## src/rtl/deser16_pkg.sv

```systemverilog
// deser16 shared constants and the bit-order helper.
// Build option: DESER_MSB_FIRST_EN selects MSB-first assembly.
package deser16_pkg;

    localparam int WORD_W = 16;
    localparam int CNT_W  = 4;
    localparam logic [CNT_W-1:0] LAST_BIT = 4'd15;

    // Shift one serial bit into the assembly word in build-selected order.
    function automatic logic [WORD_W-1:0] shift_in(
        input logic [WORD_W-1:0] a,
        input logic              b
    );
`ifdef DESER_MSB_FIRST_EN
        return {a[WORD_W-2:0], b};
`else
        return {b, a[WORD_W-1:1]};
`endif
    endfunction

endpackage

```

## src/rtl/deser16_bitcnt.sv

```systemverilog
// deser16 bit counter: counts accepted bits, wraps 15 -> 0.
// Build option DESER_MSB_FIRST_EN has no effect here.
module deser16_bitcnt
    import deser16_pkg::*;
(
    input  logic             clk,
    input  logic             reset,
    input  logic             inc,
    input  logic             clr,
    output logic [CNT_W-1:0] count,
    output logic             last
);

    logic [CNT_W-1:0] r_cnt;

    // Clear has priority over increment; natural wrap after LAST_BIT.
    always_ff @(posedge clk or posedge reset) begin
        if (reset) begin
            r_cnt <= '0;
        end else if (clr) begin
            r_cnt <= '0;
        end else if (inc) begin
            r_cnt <= r_cnt + 1'b1;
        end
    end

    assign count = r_cnt;
    assign last  = (r_cnt == LAST_BIT);

endmodule

```

## src/rtl/deser16.sv

```systemverilog
// deser16: 16-bit serial-to-parallel deserializer with handshakes.
// Build option DESER_MSB_FIRST_EN: MSB-first instead of LSB-first.
module deser16
    import deser16_pkg::*;
(
    input  logic              clk,
    input  logic              reset,
    input  logic              sin,
    input  logic              sin_valid,
    output logic              sin_ready,
    input  logic              flush,
    output logic [WORD_W-1:0] dout,
    output logic              dout_valid,
    input  logic              dout_ready,
    output logic [CNT_W-1:0]  bit_cnt
);

    logic [WORD_W-1:0] r_asm;
    logic [WORD_W-1:0] r_dout;
    logic              r_vld;

    logic              w_last;
    logic              w_ready;
    logic              w_acc;
    logic              w_inc;
    logic              w_load;
    logic              w_drain;
    logic [WORD_W-1:0] w_word;

    // Stall only the final bit, and only while the holder cannot drain.
    assign w_drain = r_vld & dout_ready;
    assign w_ready = ~(w_last & r_vld & ~dout_ready);
    assign w_acc   = sin_valid & w_ready;
    assign w_inc   = w_acc & ~flush;
    assign w_load  = w_inc & w_last;
    assign w_word  = shift_in(r_asm, sin);

    deser16_bitcnt u_bitcnt (
        .clk   (clk),
        .reset (reset),
        .inc   (w_inc),
        .clr   (flush),
        .count (bit_cnt),
        .last  (w_last)
    );

    // Assembly register: flush discards, accepted bits shift in.
    always_ff @(posedge clk or posedge reset) begin
        if (reset) begin
            r_asm <= '0;
        end else if (flush) begin
            r_asm <= '0;
        end else if (w_inc) begin
            r_asm <= w_word;
        end
    end

    // Holding register: a new word overrides a same-cycle drain.
    always_ff @(posedge clk or posedge reset) begin
        if (reset) begin
            r_dout <= '0;
            r_vld  <= 1'b0;
        end else if (w_load) begin
            r_dout <= w_word;
            r_vld  <= 1'b1;
        end else if (w_drain) begin
            r_vld  <= 1'b0;
        end
    end

    assign sin_ready  = w_ready;
    assign dout       = r_dout;
    assign dout_valid = r_vld;

endmodule
```

## config.mk

```make
export PLATFORM = asap7
export DESIGN_NAME = deser16
export DESIGN_NICKNAME = d
export VERILOG_FILES = /design/src/rtl/deser16_pkg.sv /design/src/rtl/deser16_bitcnt.sv /design/src/rtl/deser16.sv
export SDC_FILE = /design/constraint.sdc
export NUM_CORES = 1
export LEC_CHECK = 0
export BUFFER_PORTS_ARGS = -buffer_cell BUFx4_ASAP7_75t_R
export CAP_MARGIN = 0
export CORE_UTILIZATION = 55
export CORNER = TC
export CTS_CLUSTER_DIAMETER = 30
export DETAILED_ROUTE_END_ITERATION = 6
export PLACE_DENSITY = 0.78
export SYNTH_ARGS = -nofsm -noshare
export SYNTH_HDL_FRONTEND = slang
export SYNTH_SLANG_ARGS = --single-unit
export TNS_END_PERCENT = 30
```

## constraint.sdc

```tcl
# times in ps, capacitances in fF
create_clock -name clk -period 415 [get_ports clk]
set_input_delay 20.75 -clock clk [delete_from_list [all_inputs] [get_ports clk]]
set_output_delay 20.75 -clock clk [all_outputs]
set_load 5 [all_outputs]
```

After elaboration in Yosys (flattened, before gate mapping)
Cells that the tools add are included.
{ "op_classes": {"addsub": 1, "n_eq_ne": 1, "muxes": 6, "bitwise": 9, "n_reduce_logical": 2} }
{ "ops": {"columns": ["op", "n"], "rows": [
  ["16-bit two-way mux", 2],
  ["4-bit two-way mux", 2],
  ["1-bit bitwise AND", 6],
  ["4-bit by 1-bit adder with 4-bit output (second input constant)", 1],
  ["4-bit == test (second input constant)", 1],
  ["2-bit nonzero test", 2],
  ["1-bit NOT", 3],
  ["1-bit two-way mux", 2]
]} }
{ "totals": {"reg_bits": 37, "input_bits": 6, "output_inout_bits": 22, "word_cells": 23} }

Logic depth before layout (Yosys ltp)
Gate-level depths: netlist (run 1).
{ "logic_depth": {"depth_word": 8, "depth_mapped": 5} }

Cells and area by module
A second synthesis (run 1) with hierarchy kept.
{ "unflattened": {"hier_cells": 157, "hier_area_um2": 24.057} }
{ "modules_own_cells": {"columns": ["module", "n_inst", "cells_each", "area_each_um2", "seq_area_each_um2"], "rows": [
  ["deser16", 1, 131, 20.864, 12.131],
  ["deser16_bitcnt", 1, 26, 3.193, 1.516]
]} }

Worst setup path before layout (run 1)
No wires, ideal clock.
{ "synth_timing": {"kind": "reg2reg", "startpoint": "register u_bitcnt.r_cnt[3], in the netlist u_bitcnt.count[3]", "endpoint": "register u_bitcnt.r_cnt[0], in the netlist u_bitcnt.count[0]", "arrival_time_ps": 233.0, "required_ps": 396.1, "path_slack_ps": 163.1, "stages_incl_launch_ff": 6, "cell_sequence": "DFFASRHQNx1 -> OR4x1 -> BUFx6f -> OAI21x1 -> BUFx6f -> OA21x2"} }
{ "synth_between": {"elab_chain_len": 7} }
{ "synth_lines": {"columns": ["item", "line_no", "source"], "rows": [
  ["from (decl)", "deser16_bitcnt.sv:14", "logic [CNT_W-1:0] r_cnt;"],
  ["from (signal assigned)", "deser16_bitcnt.sv:23", "r_cnt <= r_cnt + 1'b1;"],
  ["4-bit == test", "deser16_bitcnt.sv:28", "assign last = (r_cnt == LAST_BIT);"],
  ["1-bit bitwise AND (2 in a row)", "deser16.sv:32", "assign w_ready = ~(w_last & r_vld & ~dout_ready);"],
  ["1-bit NOT", "deser16.sv:32", null],
  ["1-bit bitwise AND", "deser16.sv:33", "assign w_acc = sin_valid & w_ready;"],
  ["1-bit bitwise AND", "deser16.sv:34", "assign w_inc = w_acc & ~flush;"],
  ["2-bit nonzero test (no source line)", null, null]
]} }
No other way between the ends.
A chain may end at the register's enable or synchronous reset.

Worst setup path in the final report (run 1)
{ "layout_timing": {"startpoint": "register u_bitcnt.r_cnt[3], in the netlist u_bitcnt.count[3]", "endpoint": "output sin_ready"} }
{ "layout_between": {"elab_chain_len": 4} }
{ "layout_lines": {"columns": ["item", "line_no", "source"], "rows": [
  ["4-bit == test", "deser16_bitcnt.sv:28", null],
  ["1-bit bitwise AND (2 in a row)", "deser16.sv:32", null],
  ["1-bit NOT", "deser16.sv:32", null],
  ["to (decl)", "deser16.sv:10", "output logic sin_ready,"]
]} }
No other way between the ends.

==> results of run 1 <==
[per-stage QoR]
step	hold WS, ps	setup WS, ps	utilization (%)	std cells	area (µm²)
6_report	5.49	67.1	69.1	283	32.2
5_1_grt	3.13	56.7	69.1	283	32.2
4_1_cts	4.31	65.3	69.1	283	32.2
3_5_place_dp	66.6	128	67.6	275	31.5
3_3_place_gp	66.5	136	67.6	275	31.5
2_1_floorplan	40.6	163	-	208	28.2
[cell families (layout without fill, tap and decap cells)]
group,after synthesis,after routing,share of synthesized area [%]
simple gates,43,43,16.4
other cells,1,36,0.164
buf+inv,54,79,10.9
compound gates,39,39,21.2
flops,36,36,51.3
[worst max-delay path, stage by stage, from the launching register on]
cell	delay (ps)
DFFASRHQNx1_ASAP7_75t_R	82
OR4x1_ASAP7_75t_R	57
NOR2x1_ASAP7_75t_R	18
INVx1_ASAP7_75t_R	56
BUFx4_ASAP7_75t_R	60
[power breakdown]
part	internal, mW	switching, mW
Sequential	0.0646	0.00341
Combinational	0.00724	0.0134
Clock	0.0256	0.0340
[layer usage]
metal	share of wire (%)	track usage, %	vias up
M7	0	0	-
M6	0	0	0
M5	3.5	2.31	0
M4	6.6	2.89	21
M3	50	14.6	72
M2	39	16.8	995
M1	-	-	677
[layout make-up]
| cell class | instances | area (µm²) |
|---|---|---|
| inverter | 41 | 1.79 |
| fill | 254 | 14.4 |
| sequential | 36 | 13.6 |
| tap | 50 | 1.46 |
| tie | 36 | 1.57 |
| multi-input combinational | 82 | 10.0 |
| clock buffer | 7 | 0.642 |
| timing repair buffer | 30 | 3.02 |
| clock inverter | 1 | 0.0729 |
[cells in the final DEF, fill, tap and decap left out, drive strengths merged]
cell / n
NOR3: 1
OR5: 17
DFFASRHQN: 36
TIEHI: 36
INV: 42
BUF: 37
OR4: 1
AND2: 14
AND4: 2
OR2: 1
NAND2: 2
AO21: 1
NOR2: 3
OR3: 2
AOI211: 3
AOI221: 14
OAI21: 1
OA211: 2
OA21: 18
[state kept, by name (all words and copies together), names as in the netlist]
register and flops:
u_bitcnt.count 4, r_asm 15, dout 16, dout_valid 1
[final timing paths]
path                                   startpoint                end  slack, ps  cells past startpoint
worst min-delay path                        reset            dout[9]          5                      3
max in group asynchronous                   reset  u_bitcnt.count[3]        374                      3
worst max-delay path            u_bitcnt.count[3]          sin_ready         67                      4
worst max register to register  u_bitcnt.count[3]          r_asm[13]        150                      4
min in group clk                       dout_ready         dout_valid          6                      3
worst min register to register           r_asm[1]           r_asm[1]         66                      1
==> summary.md, run 1 <==
The flow ran to the end, and the final reports show no timing, DRC or antenna violations. Clock tree synthesis found a total of 36 sinks. The source-to-sink clock delay at the later pin of the worst-skew pair is 52 ps, and the post-synthesis to final-layout area growth is 21.1%. The commonest cells after synthesis are 41 x INVx1_ASAP7_75t_R, 36 x DFFASRHQNx1_ASAP7_75t_R, 18 x OA21x2_ASAP7_75t_R.

The total overflow left after global routing is 0. The worst setup path is launched from a register. The mean instance size in the synthesized netlist came out at 0.154 µm². The kind of capture point of the worst setup path is an output pin. Once the floorplan was initialized, standard cells occupied 57.1% of the core.

The area share of the leading cell type in the synthesized netlist works out to 51.3%. The most used flip-flop cell after synthesis was DFFASRHQNx1_ASAP7_75t_R. Number of hold-slack violations in the final timing report: 0. The first global-routing pass estimated 752 µm of wire.

Summed over all cells, the static leakage comes to 22.2 nW. The deepest level of the CTS H-tree is 2. TritonCTS built the clock tree.

The worst max-slew margin expressed relative to the limit is 57.3%, and the average wire per cell in the routed design is 1.61 µm. Synthesis instantiated 21 different standard cells from the library. The setup path with the least slack is of type register to output pin. In this run the remaining antenna-violating nets after routing total 0. The post-route fraction of the period consumed by the critical path is 83.8%. For the number of optimization iterations in the first detailed-route pass, the log shows 3. The run gives 173 as the number of instances in the synthesized netlist. At the worst endpoint, the arrival time is 327 ps. For the row count, the log shows 25. TritonCTS created 5 clock buffers. The post-route netlist has 31.3% of its cells at a drive strength greater than 1. In the post-synthesis netlist, the cell with the most instances is INVx1_ASAP7_75t_R. The tools report the CTS root buffer as BUFx2_ASAP7_75t_R.

The vertical extent of the die was 8.96 µm. The count of port buffers added during placement works out to 27. Remaining design rule violation count: 0.

The number of buffers added to fix hold violations after cts is 0, and the maximum root-to-sink buffer count is 2. In the final design database the tool counted 238 nets. During I/O placement, the number of pins put on the boundary was 28. The run gives 0 as the count of max-cap constraint violations. The quantity of gates resized following cts came out at 0. The logs give 2870 MHz for the fmax and 0 ps for the aggregate negative setup slack. Detailed placement finished with a half-perimeter wire length of 332 µm. The initial DRC count came out at 44. Ranked by total cell area, the synthesized netlist is headed by DFFASRHQNx1_ASAP7_75t_R 51%, AOI221x1_ASAP7_75t_R 11%, OR5x1_ASAP7_75t_R 7.4%.

The cell taking the most area after synthesis was DFFASRHQNx1_ASAP7_75t_R. Using the TritonRoute via totals, the vias-per-cell ratio works out to 6.24. The minimum clock period after layout is 348 ps, and the final estimated routing congestion in global placement is 0.514. After synthesis the cells add up to 26.6 µm². The highest fanout seen on the critical path was 15; the routed length on M3 was 230 µm. The die area is 80.2 µm², and the overall fraction of global-route tracks in use is 7.46%. The repair_antennas step left the layout with diodes totalling 0. Setup violations remaining at the end of the flow were counted as 0.

The kind of path behind the tightest hold check is primary input to asynchronous set/reset pin. Buffers added to address setup during post-CTS repair amount to 0. Sequential cells were found to cover 51.3% of the synthesized design area. Setup repair after global routing left no endpoint under its margin. The number of global-route vias before repair is 1,634, and the measured slew at the worst slew-check pin is 137 ps. The number of max-slew violations in the final report is 0, and the core region area is 46.7 µm². The total number of vias came out at 1,765.

Summed over all nets, wire length on M4 after detailed routing comes to 30 µm. At the worst endpoint, the required time is 394 ps. Across the VDD grid, the largest voltage drop is 1.34 mV. The clock transition at the register clock pins on the worst setup and hold paths after CTS works out to 33 ps. The synthesis warning total is 1. The run gives 4.74 ps as the clock tree skew after final layout.

The async set or reset register ratio after synthesis is 100%. The routed design has 457 µm of wire. The power density over the cells is 4600 nW/µm², and the maximum number of pins on one net before global-route repair is 38. Die width: 8.96 µm. Total power for the finished layout comes to 0.148 mW. After synthesis the netlist holds a flip-flop and latch count of 36.

The detailed router put a total of 180 µm of wire on M2.
Power figures use the tool's default switching activity.
==> run 2, diff against run 1 <==
--- a/config.mk
+++ b/config.mk
@@ -7,11 +7,11 @@
 export LEC_CHECK = 0
 export BUFFER_PORTS_ARGS = -buffer_cell BUFx4_ASAP7_75t_R
 export CAP_MARGIN = 0
-export CORE_UTILIZATION = 55
+export CORE_UTILIZATION = 52
 export CORNER = TC
 export CTS_CLUSTER_DIAMETER = 30
 export DETAILED_ROUTE_END_ITERATION = 6
-export PLACE_DENSITY = 0.78
+export PLACE_DENSITY = 0.77
 export SYNTH_ARGS = -nofsm -noshare
 export SYNTH_HDL_FRONTEND = slang
 export SYNTH_SLANG_ARGS = --single-unit
==> constraint.sdc (replaced) <==
# times in ps, capacitances in fF
create_clock -name clk -period 290 [get_ports clk]
set_input_delay 14.5 -clock clk [delete_from_list [all_inputs] [get_ports clk]]
set_output_delay 14.5 -clock clk [all_outputs]
set_load 5 [all_outputs]
==> run 2 against run 1 <==
Register-to-register slack worse by 120 ps. First-iteration DRC count shrank 55%. Largest power group unchanged. Critical path type unchanged. Combinational power increased by 51%. Utilization fell by 3.1 points. Design area rose by 2.4%. Critical endpoint unchanged. Clock power grew 37%. Sequential share of layout area decreased by 0.99 points. Via count rose by 2.6%. Sequential power up 43%.
==> summary.md, run 2 (synthesized netlist as in run 1, its figures left out) <==
The die area was 83.8 µm² (+4.5%); the count of max-cap constraint violations was 0 (unchanged). The power density over the cells was 6350 nW/µm² (+38%); the largest incremental delay on the critical path was 77 ps (-6 ps). The logs give 0 (unchanged) for the number of hold-slack violations in the final timing report and 28 ps (-122 ps) for the slack of the worst reg-to-reg path.

In this run the critical register-to-register path is captured at u_bitcnt.count[0]. The final wirelength was 429 µm (-6.1%); the row count was 26 (+4.0%). The global-route congestion overflow total was 0 (unchanged); the number of cells on the worst hold path was 4. The tools report the deepest level of the CTS H-tree as 2 (unchanged). The final setup violation count is 0 (unchanged), and the buffers plus inverters on the worst setup path is 2 (unchanged). The layout filler cell count is 283 (+11%). The kind of critical path was register to output pin.

On the critical path, the stage with the largest delay is an instance of DFFASRHQNx1_ASAP7_75t_R. The average wire per cell in the routed design was 1.46 µm (-9.3%); the number of flip-flops under the largest register name was 16 (unchanged). The switching power share of the total was 33.2% (-1.0 points); the minimum clock period after layout was 274 ps.

The maximum root-to-sink buffer count is 2 (unchanged), and the HPWL after detailed placement is 319 µm (-3.9%). Worst max-slew margin expressed relative to the limit: 62.3% (+5.0 points). Setup repair after global routing left no endpoint under its margin. The fmax was 3650 MHz.

For the remaining design rule violation count, the log shows 0 (unchanged). Clock tree synthesis selected as its root buffer the cell BUFx2_ASAP7_75t_R. The aggregate negative setup slack came out at 0 ps (unchanged). Highest fanout seen on the critical path: 7 (-8). The run gives 46.3% (+0.4 points) as the share of power burned in registers.

Combinational power share: 14.8% (+0.9 points). The final net count was 246 (+3.4%); the count of port buffers added during placement was 27 (unchanged). The routed length on M3 came out at 213 µm (-7.4%). The maximum number of pins on one net before global-route repair is 37 (-2.6%).

The tools report the origin of the critical flop-to-flop path as u_bitcnt.count[1]. The tools report the total number of vias as 1,811 (+2.6%). The arrival time reported for the critical path endpoint is 259 ps (-68 ps), and the post-synthesis to final-layout area growth is 24.0%. Post-route fraction of the period consumed by the critical path: 94.5%. The initial DRC count is 20 (-55%). The TritonCTS buffer count was 5 (unchanged); the number of global-route vias before repair was 1,593 (-2.5%).

The library cells used most frequently in the layout, excluding fill and tap cells, are 40 x INVx1_ASAP7_75t_R, 36 x DFFASRHQNx1_ASAP7_75t_R, 36 x TIEHIx1_ASAP7_75t_R. The worst hold path terminates at r_asm[15]. The run gives 53.2% (-3.9 points) as the starting utilization of the core area. For the clock tree skew after final layout, the log shows 5.38 ps (+0.641 ps). The run gives 6.50% (-0.96 points) as the overall fraction of global-route tracks in use.

STA classifies the critical path startpoint as a register. The M2 wire length was 164 µm (-8.9%). The core region area came out at 50.0 µm² (+7.3%). Walking the worst path, the cells encountered are OR4x1 -> NOR2x1 -> INVx2 -> BUFx4. STA classifies the critical path endpoint as an output pin.

Top layer reached by signal wires: M5. The vertical extent of the die works out to 9.16 µm (+2.2%). The source of the worst hold timing path is sin. Among cell families on the critical path, the largest total delay comes from flip-flops. The final estimated routing congestion in global placement was 0.522 (+1.5%); the number of max-slew violations in the final report was 0 (unchanged).

The run finished with clean final reports. The via count normalized by instance count is 6.18 (-0.90%), and the amount of wire on M4 after detailed routing is 32 µm (+6.7%). The tools report the internal power consumption as 0.140 mW (+44%). The library cell used most frequently in the layout, excluding fill and tap cells, is INVx1_ASAP7_75t_R. Number of clock sinks: 36 (unchanged). The I/O pin count is 28 (unchanged), and the measured slew at the worst slew-check pin is 121 ps (-16.0 ps). The number of nets with antenna violations after detailed routing is 0 (unchanged), and the reported net switching power is 0.0696 mW (+37%). TritonCTS built the clock tree. The worst vdd rail ir drop was 1.78 mV (+33%); the global-route wire length before repair was 713 µm (-5.2%).

The utilization after layout was 66.0% (-3.1 points). Source-to-sink clock delay at the later pin of the worst-skew pair: 52 ps (about the same). The tightest min-delay check is of the primary input to register type. Die width: 9.16 µm (+2.2%). The number of cells on the worst reg-to-reg path is 5 (+1), and the proportion of layout cells with a drive suffix above 1 is 34.0% (+2.7 points). The run gives 276 ps (-119 ps) as the data required time at the worst endpoint. The overall power after layout is 0.210 mW (+41%).

The clock transition at the register clock pins on the worst setup and hold paths after CTS was 33 ps (about the same). The run gives 23.5 nW (+6.0%) as the leakage dissipation. The run gives 0 (unchanged) as the count of antenna diodes in the layout. The number of optimization iterations in the first detailed-route pass was 2 (-1). The run gives 38.9% (-1.3 points) as the proportion of power drawn by the clock network.
run 2: changes by cell type in the layout (fill, tap and decap cells not counted), sizes merged:
cell	before	now
INV	42	41
BUF	37	46
run 2: worst register-to-register path, stage by stage (launching register included):
cell                     delay [ps]
DFFASRHQNx1_ASAP7_75t_R          77
OR4x1_ASAP7_75t_R                49
BUFx3_ASAP7_75t_R                35
OAI21x1_ASAP7_75t_R              20
BUFx3_ASAP7_75t_R                37
OA21x2_ASAP7_75t_R               33
run 2: per-layer routing:
layer | vias up | track usage (%)
M7 | - | 0
M6 | 0 | 0
M5 | 0 | 2.90
M4 | 22 | 1.48
M3 | 118 | 12.7
M2 | 978 | 14.7
M1 | 693 | -
run 2: what timing repair did:
action,in CTS,in global routing
resized for setup,0,1
setup buffers,1,1
hold buffers,0,2
setup endpoints to repair,1,1
endpoints found under the hold margin,0,3
run 2: metrics by stage:
stage	worst slack, ps	hold slack, ps	cell area (µm²)	cells
detailed placement	28.7	62.9	32.0	281
floorplan	38.1	34.4	28.2	208
finish	16.0	6.44	33.0	293
CTS	0.227	0.860	32.8	290
global placement	33.1	63.1	32.0	281
global route	6.75	5.44	33.0	293
run 2: how the worst max path moves through the flow:
| stage | start | endpoint | slack [ps] | cells after the start |
|---|---|---|---|---|
| 3_5_place_dp | u_bitcnt.count[0] | u_bitcnt.count[0] | 29 | 5 |
| 3_3_place_gp | u_bitcnt.count[0] | u_bitcnt.count[0] | 33 | 5 |
| 4_1_cts | u_bitcnt.count[1] | sin_ready | 0.2 | 4 |
| 5_1_grt | u_bitcnt.count[1] | sin_ready | 7 | 4 |
| 2_1_floorplan | u_bitcnt.count[3] | u_bitcnt.count[0] | 38 | 5 |
| 6_report | u_bitcnt.count[1] | sin_ready | 16 | 4 |
run 2: power groups by stage:
stage	Combinational [mW]	Sequential, mW	Clock, mW
3_5_place_dp	0.0294	0.100	0
4_1_cts	0.0303	0.0970	0.0823
2_1_floorplan	0.0250	0.0994	0
5_1_grt	0.0331	0.0972	0.0862
6_report	0.0311	0.0970	0.0815
3_3_place_gp	0.0292	0.100	0
run 2: cell type report:
| class | instances | area (µm²) | share of cell area [%] |
|---|---|---|---|
| Clock buffer | 8 | 0.685 | 2.08 |
| Sequential cell | 36 | 13.6 | 41.3 |
| Timing Repair Buffer | 38 | 3.75 | 11.4 |
| Tap cell | 52 | 1.52 | 4.59 |
| Tie cell | 36 | 1.57 | 4.77 |
| Multi-Input combinational cell | 82 | 10.0 | 30.4 |
| Inverter | 41 | 1.81 | 5.48 |
==> run 3, diff against run 2 <==
--- a/config.mk
+++ b/config.mk
@@ -9,9 +9,11 @@
 export CAP_MARGIN = 0
 export CORE_UTILIZATION = 52
 export CORNER = TC
+export CTS_BUF_LIST = BUFx16f_ASAP7_75t_R
 export CTS_CLUSTER_DIAMETER = 30
 export DETAILED_ROUTE_END_ITERATION = 6
 export PLACE_DENSITY = 0.77
+export REMOVE_ABC_BUFFERS = 1
 export SYNTH_ARGS = -nofsm -noshare
 export SYNTH_HDL_FRONTEND = slang
 export SYNTH_SLANG_ARGS = --single-unit
==> run 3 against run 2 <==
Via count down 0.66%. Die area unchanged. Combinational power down 2%. Non-clock buffer count down 2. Sequential power up 1%. Global-route usage up 0.17 points. Power up 49%. Utilization up 2.0 points. First-iteration DRC count rose to 3.1 times the previous value. Design area up 3.0%. Critical endpoint unchanged.
==> summary.md, run 3 (synthesized netlist as in run 1, its figures left out) <==
The run gives 1,685 (+5.8%) as the number of global-route vias before repair. The number of flip-flops under the largest register name was 16 (unchanged); the highest fanout seen on the critical path was 9 (+2). The aggregate negative setup slack was 0 ps (unchanged); the count of antenna diodes in the layout was 0 (unchanged). Initial DRC count: 61 (+200%). The total number of vias was 1,799 (-0.66%). For the worst slack on hold paths, the log shows 19.3 ps (+12.8 ps).

The tools report the kind of capture point of the worst setup path as an output pin. The utilization after layout is 68.0% (+2.0 points), and the number of max-slew violations in the final report is 0 (unchanged). The origin of the critical flop-to-flop path was u_bitcnt.count[1]. Setup repair after global routing left no endpoint under its margin. The final wirelength is 440 µm (+2.6%), and the maximum number of pins on one net before global-route repair is 37 (unchanged). Via count normalized by instance count: 6.18 (about the same). The non-filler instance count after layout is 291 (-0.68%), and the I/O pin count is 28 (unchanged). The number of nets with antenna violations after detailed routing is 0 (unchanged). The minimum clock period after layout was 278 ps (+4.24 ps); the count of port buffers added during placement was 27 (unchanged). The HPWL after detailed placement was 319 µm (+0.16%); the post-route fraction of the period consumed by the critical path was 95.9% (+1.5 points). Number of buffers added to fix hold violations after cts: 0 (unchanged). The starting utilization of the core area came out at 53.2% (unchanged).

The arrival time reported for the critical path endpoint came out at 264 ps (+4 ps). The library cell used most frequently in the layout, excluding fill and tap cells, is INVx1_ASAP7_75t_R. The global-route congestion overflow total came out at 0 (unchanged). The global-route wire length before repair was 731 µm (+2.5%).

The most critical setup path has its startpoint at u_bitcnt.count[1]. The flow ran to the end, and the final reports show no timing, DRC or antenna violations. The TritonCTS buffer count is 5 (unchanged). Core region area: 50.0 µm² (unchanged). The proportion of layout cells with a drive suffix above 1 came out at 33.1% (-0.97 points). The vertical extent of the die is 9.16 µm (unchanged), and the count of max-cap constraint violations is 0 (unchanged). CTS root buffer: BUFx16f_ASAP7_75t_R. The run gives 3590 MHz (-1.5%) as the fmax. Average wire per cell in the routed design: 1.51 µm (+3.3%). Number of clock sinks: 36 (unchanged). In the layout the commonest cells are 41 x INVx1_ASAP7_75t_R, 36 x DFFASRHQNx1_ASAP7_75t_R, 36 x TIEHIx1_ASAP7_75t_R. The maximum root-to-sink buffer count came out at 2 (unchanged).

For the deepest level of the CTS H-tree, the log shows 2 (unchanged). The worst max-slew margin expressed relative to the limit is 66.8% (+4.5 points), and the final setup violation count is 0 (unchanged). The logs give 39 ps (-13 ps) for the source-to-sink clock delay at the later pin of the worst-skew pair and 0 (unchanged) for the quantity of gates resized following cts.

From synthesis to final layout, the design area changed by 27.8%. The tightest min-delay check is of the primary input to register type. The run gives 276 ps (about the same) as the data required time at the worst endpoint. The logs give 0 (-1) for the post-CTS setup repair buffer count and 36 ps (+9 ps) for the slack of the worst reg-to-reg path. The die width is 9.16 µm (unchanged). The tools report the final estimated routing congestion in global placement as 0.513 (-1.7%).

The run gives 11.8 ps (-4.24 ps) as the smallest setup slack after layout. For the number of hold-slack violations in the final timing report, the log shows 0 (unchanged). The overall fraction of global-route tracks in use was 6.67% (+0.17 points).

The measured slew at the worst slew-check pin works out to 106 ps (-14.4 ps). The clock transition at the register clock pins on the worst setup and hold paths after CTS is 10 ps (-23 ps), and the clock tree skew after final layout is 2.42 ps (-2.96 ps). Row count: 26 (unchanged). For the post-place setup slack, the log shows 40.1 ps (+11.4 ps).

The logs give 244 (-0.81%) for the final net count and 83.8 µm² (unchanged) for the die area. The power density over the cells was 9170 nW/µm² (+44%); the remaining design rule violation count was 0 (unchanged). The kind of critical path is register to output pin. The leakage dissipation is 25.6 nW (+8.8%). The worst hold path begins at dout_ready. For the number of placed instances, taps included, the log shows 283 (+0.71%).

The run gives 279 (-1.4%) as the layout filler cell count. For the number of optimization iterations in the first detailed-route pass, the log shows 3 (+1). The kind of launch point of the worst setup path is a register. The tools report the worst vdd rail ir drop as 3.34 mV (+87%). TritonCTS built the clock tree.
run 3: cell types whose count changed in the layout (fill, tap and decap cells not counted), sizes merged:
cell	previous run	this run
BUF	46	41
INV	41	44
run 3: layer usage:
metal / vias to the layer above / global-route usage (%) / wire [µm]
M1: 689 / - / -
M2: 983 / 14.4 / 164
M3: 108 / 13.9 / 224
M6: 0 / 0 / 0
M5: 0 / 2.10 / 11
M4: 19 / 1.96 / 39
M7: - / 0 / 0
run 3: cell type report:
type / count / area [µm²] / share of cell area (%)
clock buffer: 5 / 1.60 / 4.71
clock inverter: 3 / 0.190 / 0.557
timing repair buffer: 36 / 3.66 / 10.8
tie: 36 / 1.57 / 4.63
tap: 52 / 1.52 / 4.46
inverter: 41 / 1.79 / 5.27
sequential: 36 / 13.6 / 40.1
multi-input combinational: 82 / 10.0 / 29.5
run 3: critical path: stages (launching register included):
cell	delay, ps
DFFASRHQNx1_ASAP7_75t_R	70
OR4x1_ASAP7_75t_R	49
NOR2x1_ASAP7_75t_R	16
INVx1_ASAP7_75t_R	37
BUFx4_ASAP7_75t_R	50
run 3: where the power goes:
| group | internal, mW | switching (mW) |
|---|---|---|
| sequential | 0.0941 | 0.00433 |
| clock | 0.122 | 0.0612 |
| combinational | 0.0111 | 0.0194 |
| total | 0.227 | 0.0849 |
run 3: worst paths after layout:
| kind | cells after the start | endpoint |
|---|---|---|
| min in group asynchronous | 3 | dout[8] |
| worst min register to register | 1 | r_asm[1] |
| worst min-delay path | 3 | dout_valid |
| worst max-delay path | 4 | sin_ready |
| max in group asynchronous | 3 | dout[0] |
| worst max register to register | 5 | r_asm[6] |
run 3: stage by stage:
stage	instance area [µm²]	power, mW
after floorplan	27.0	0.120
after global placement	32.2	0.130
after detailed placement	32.2	0.130
after global routing	34.0	0.320
after CTS	34.0	0.313
final	34.0	0.312
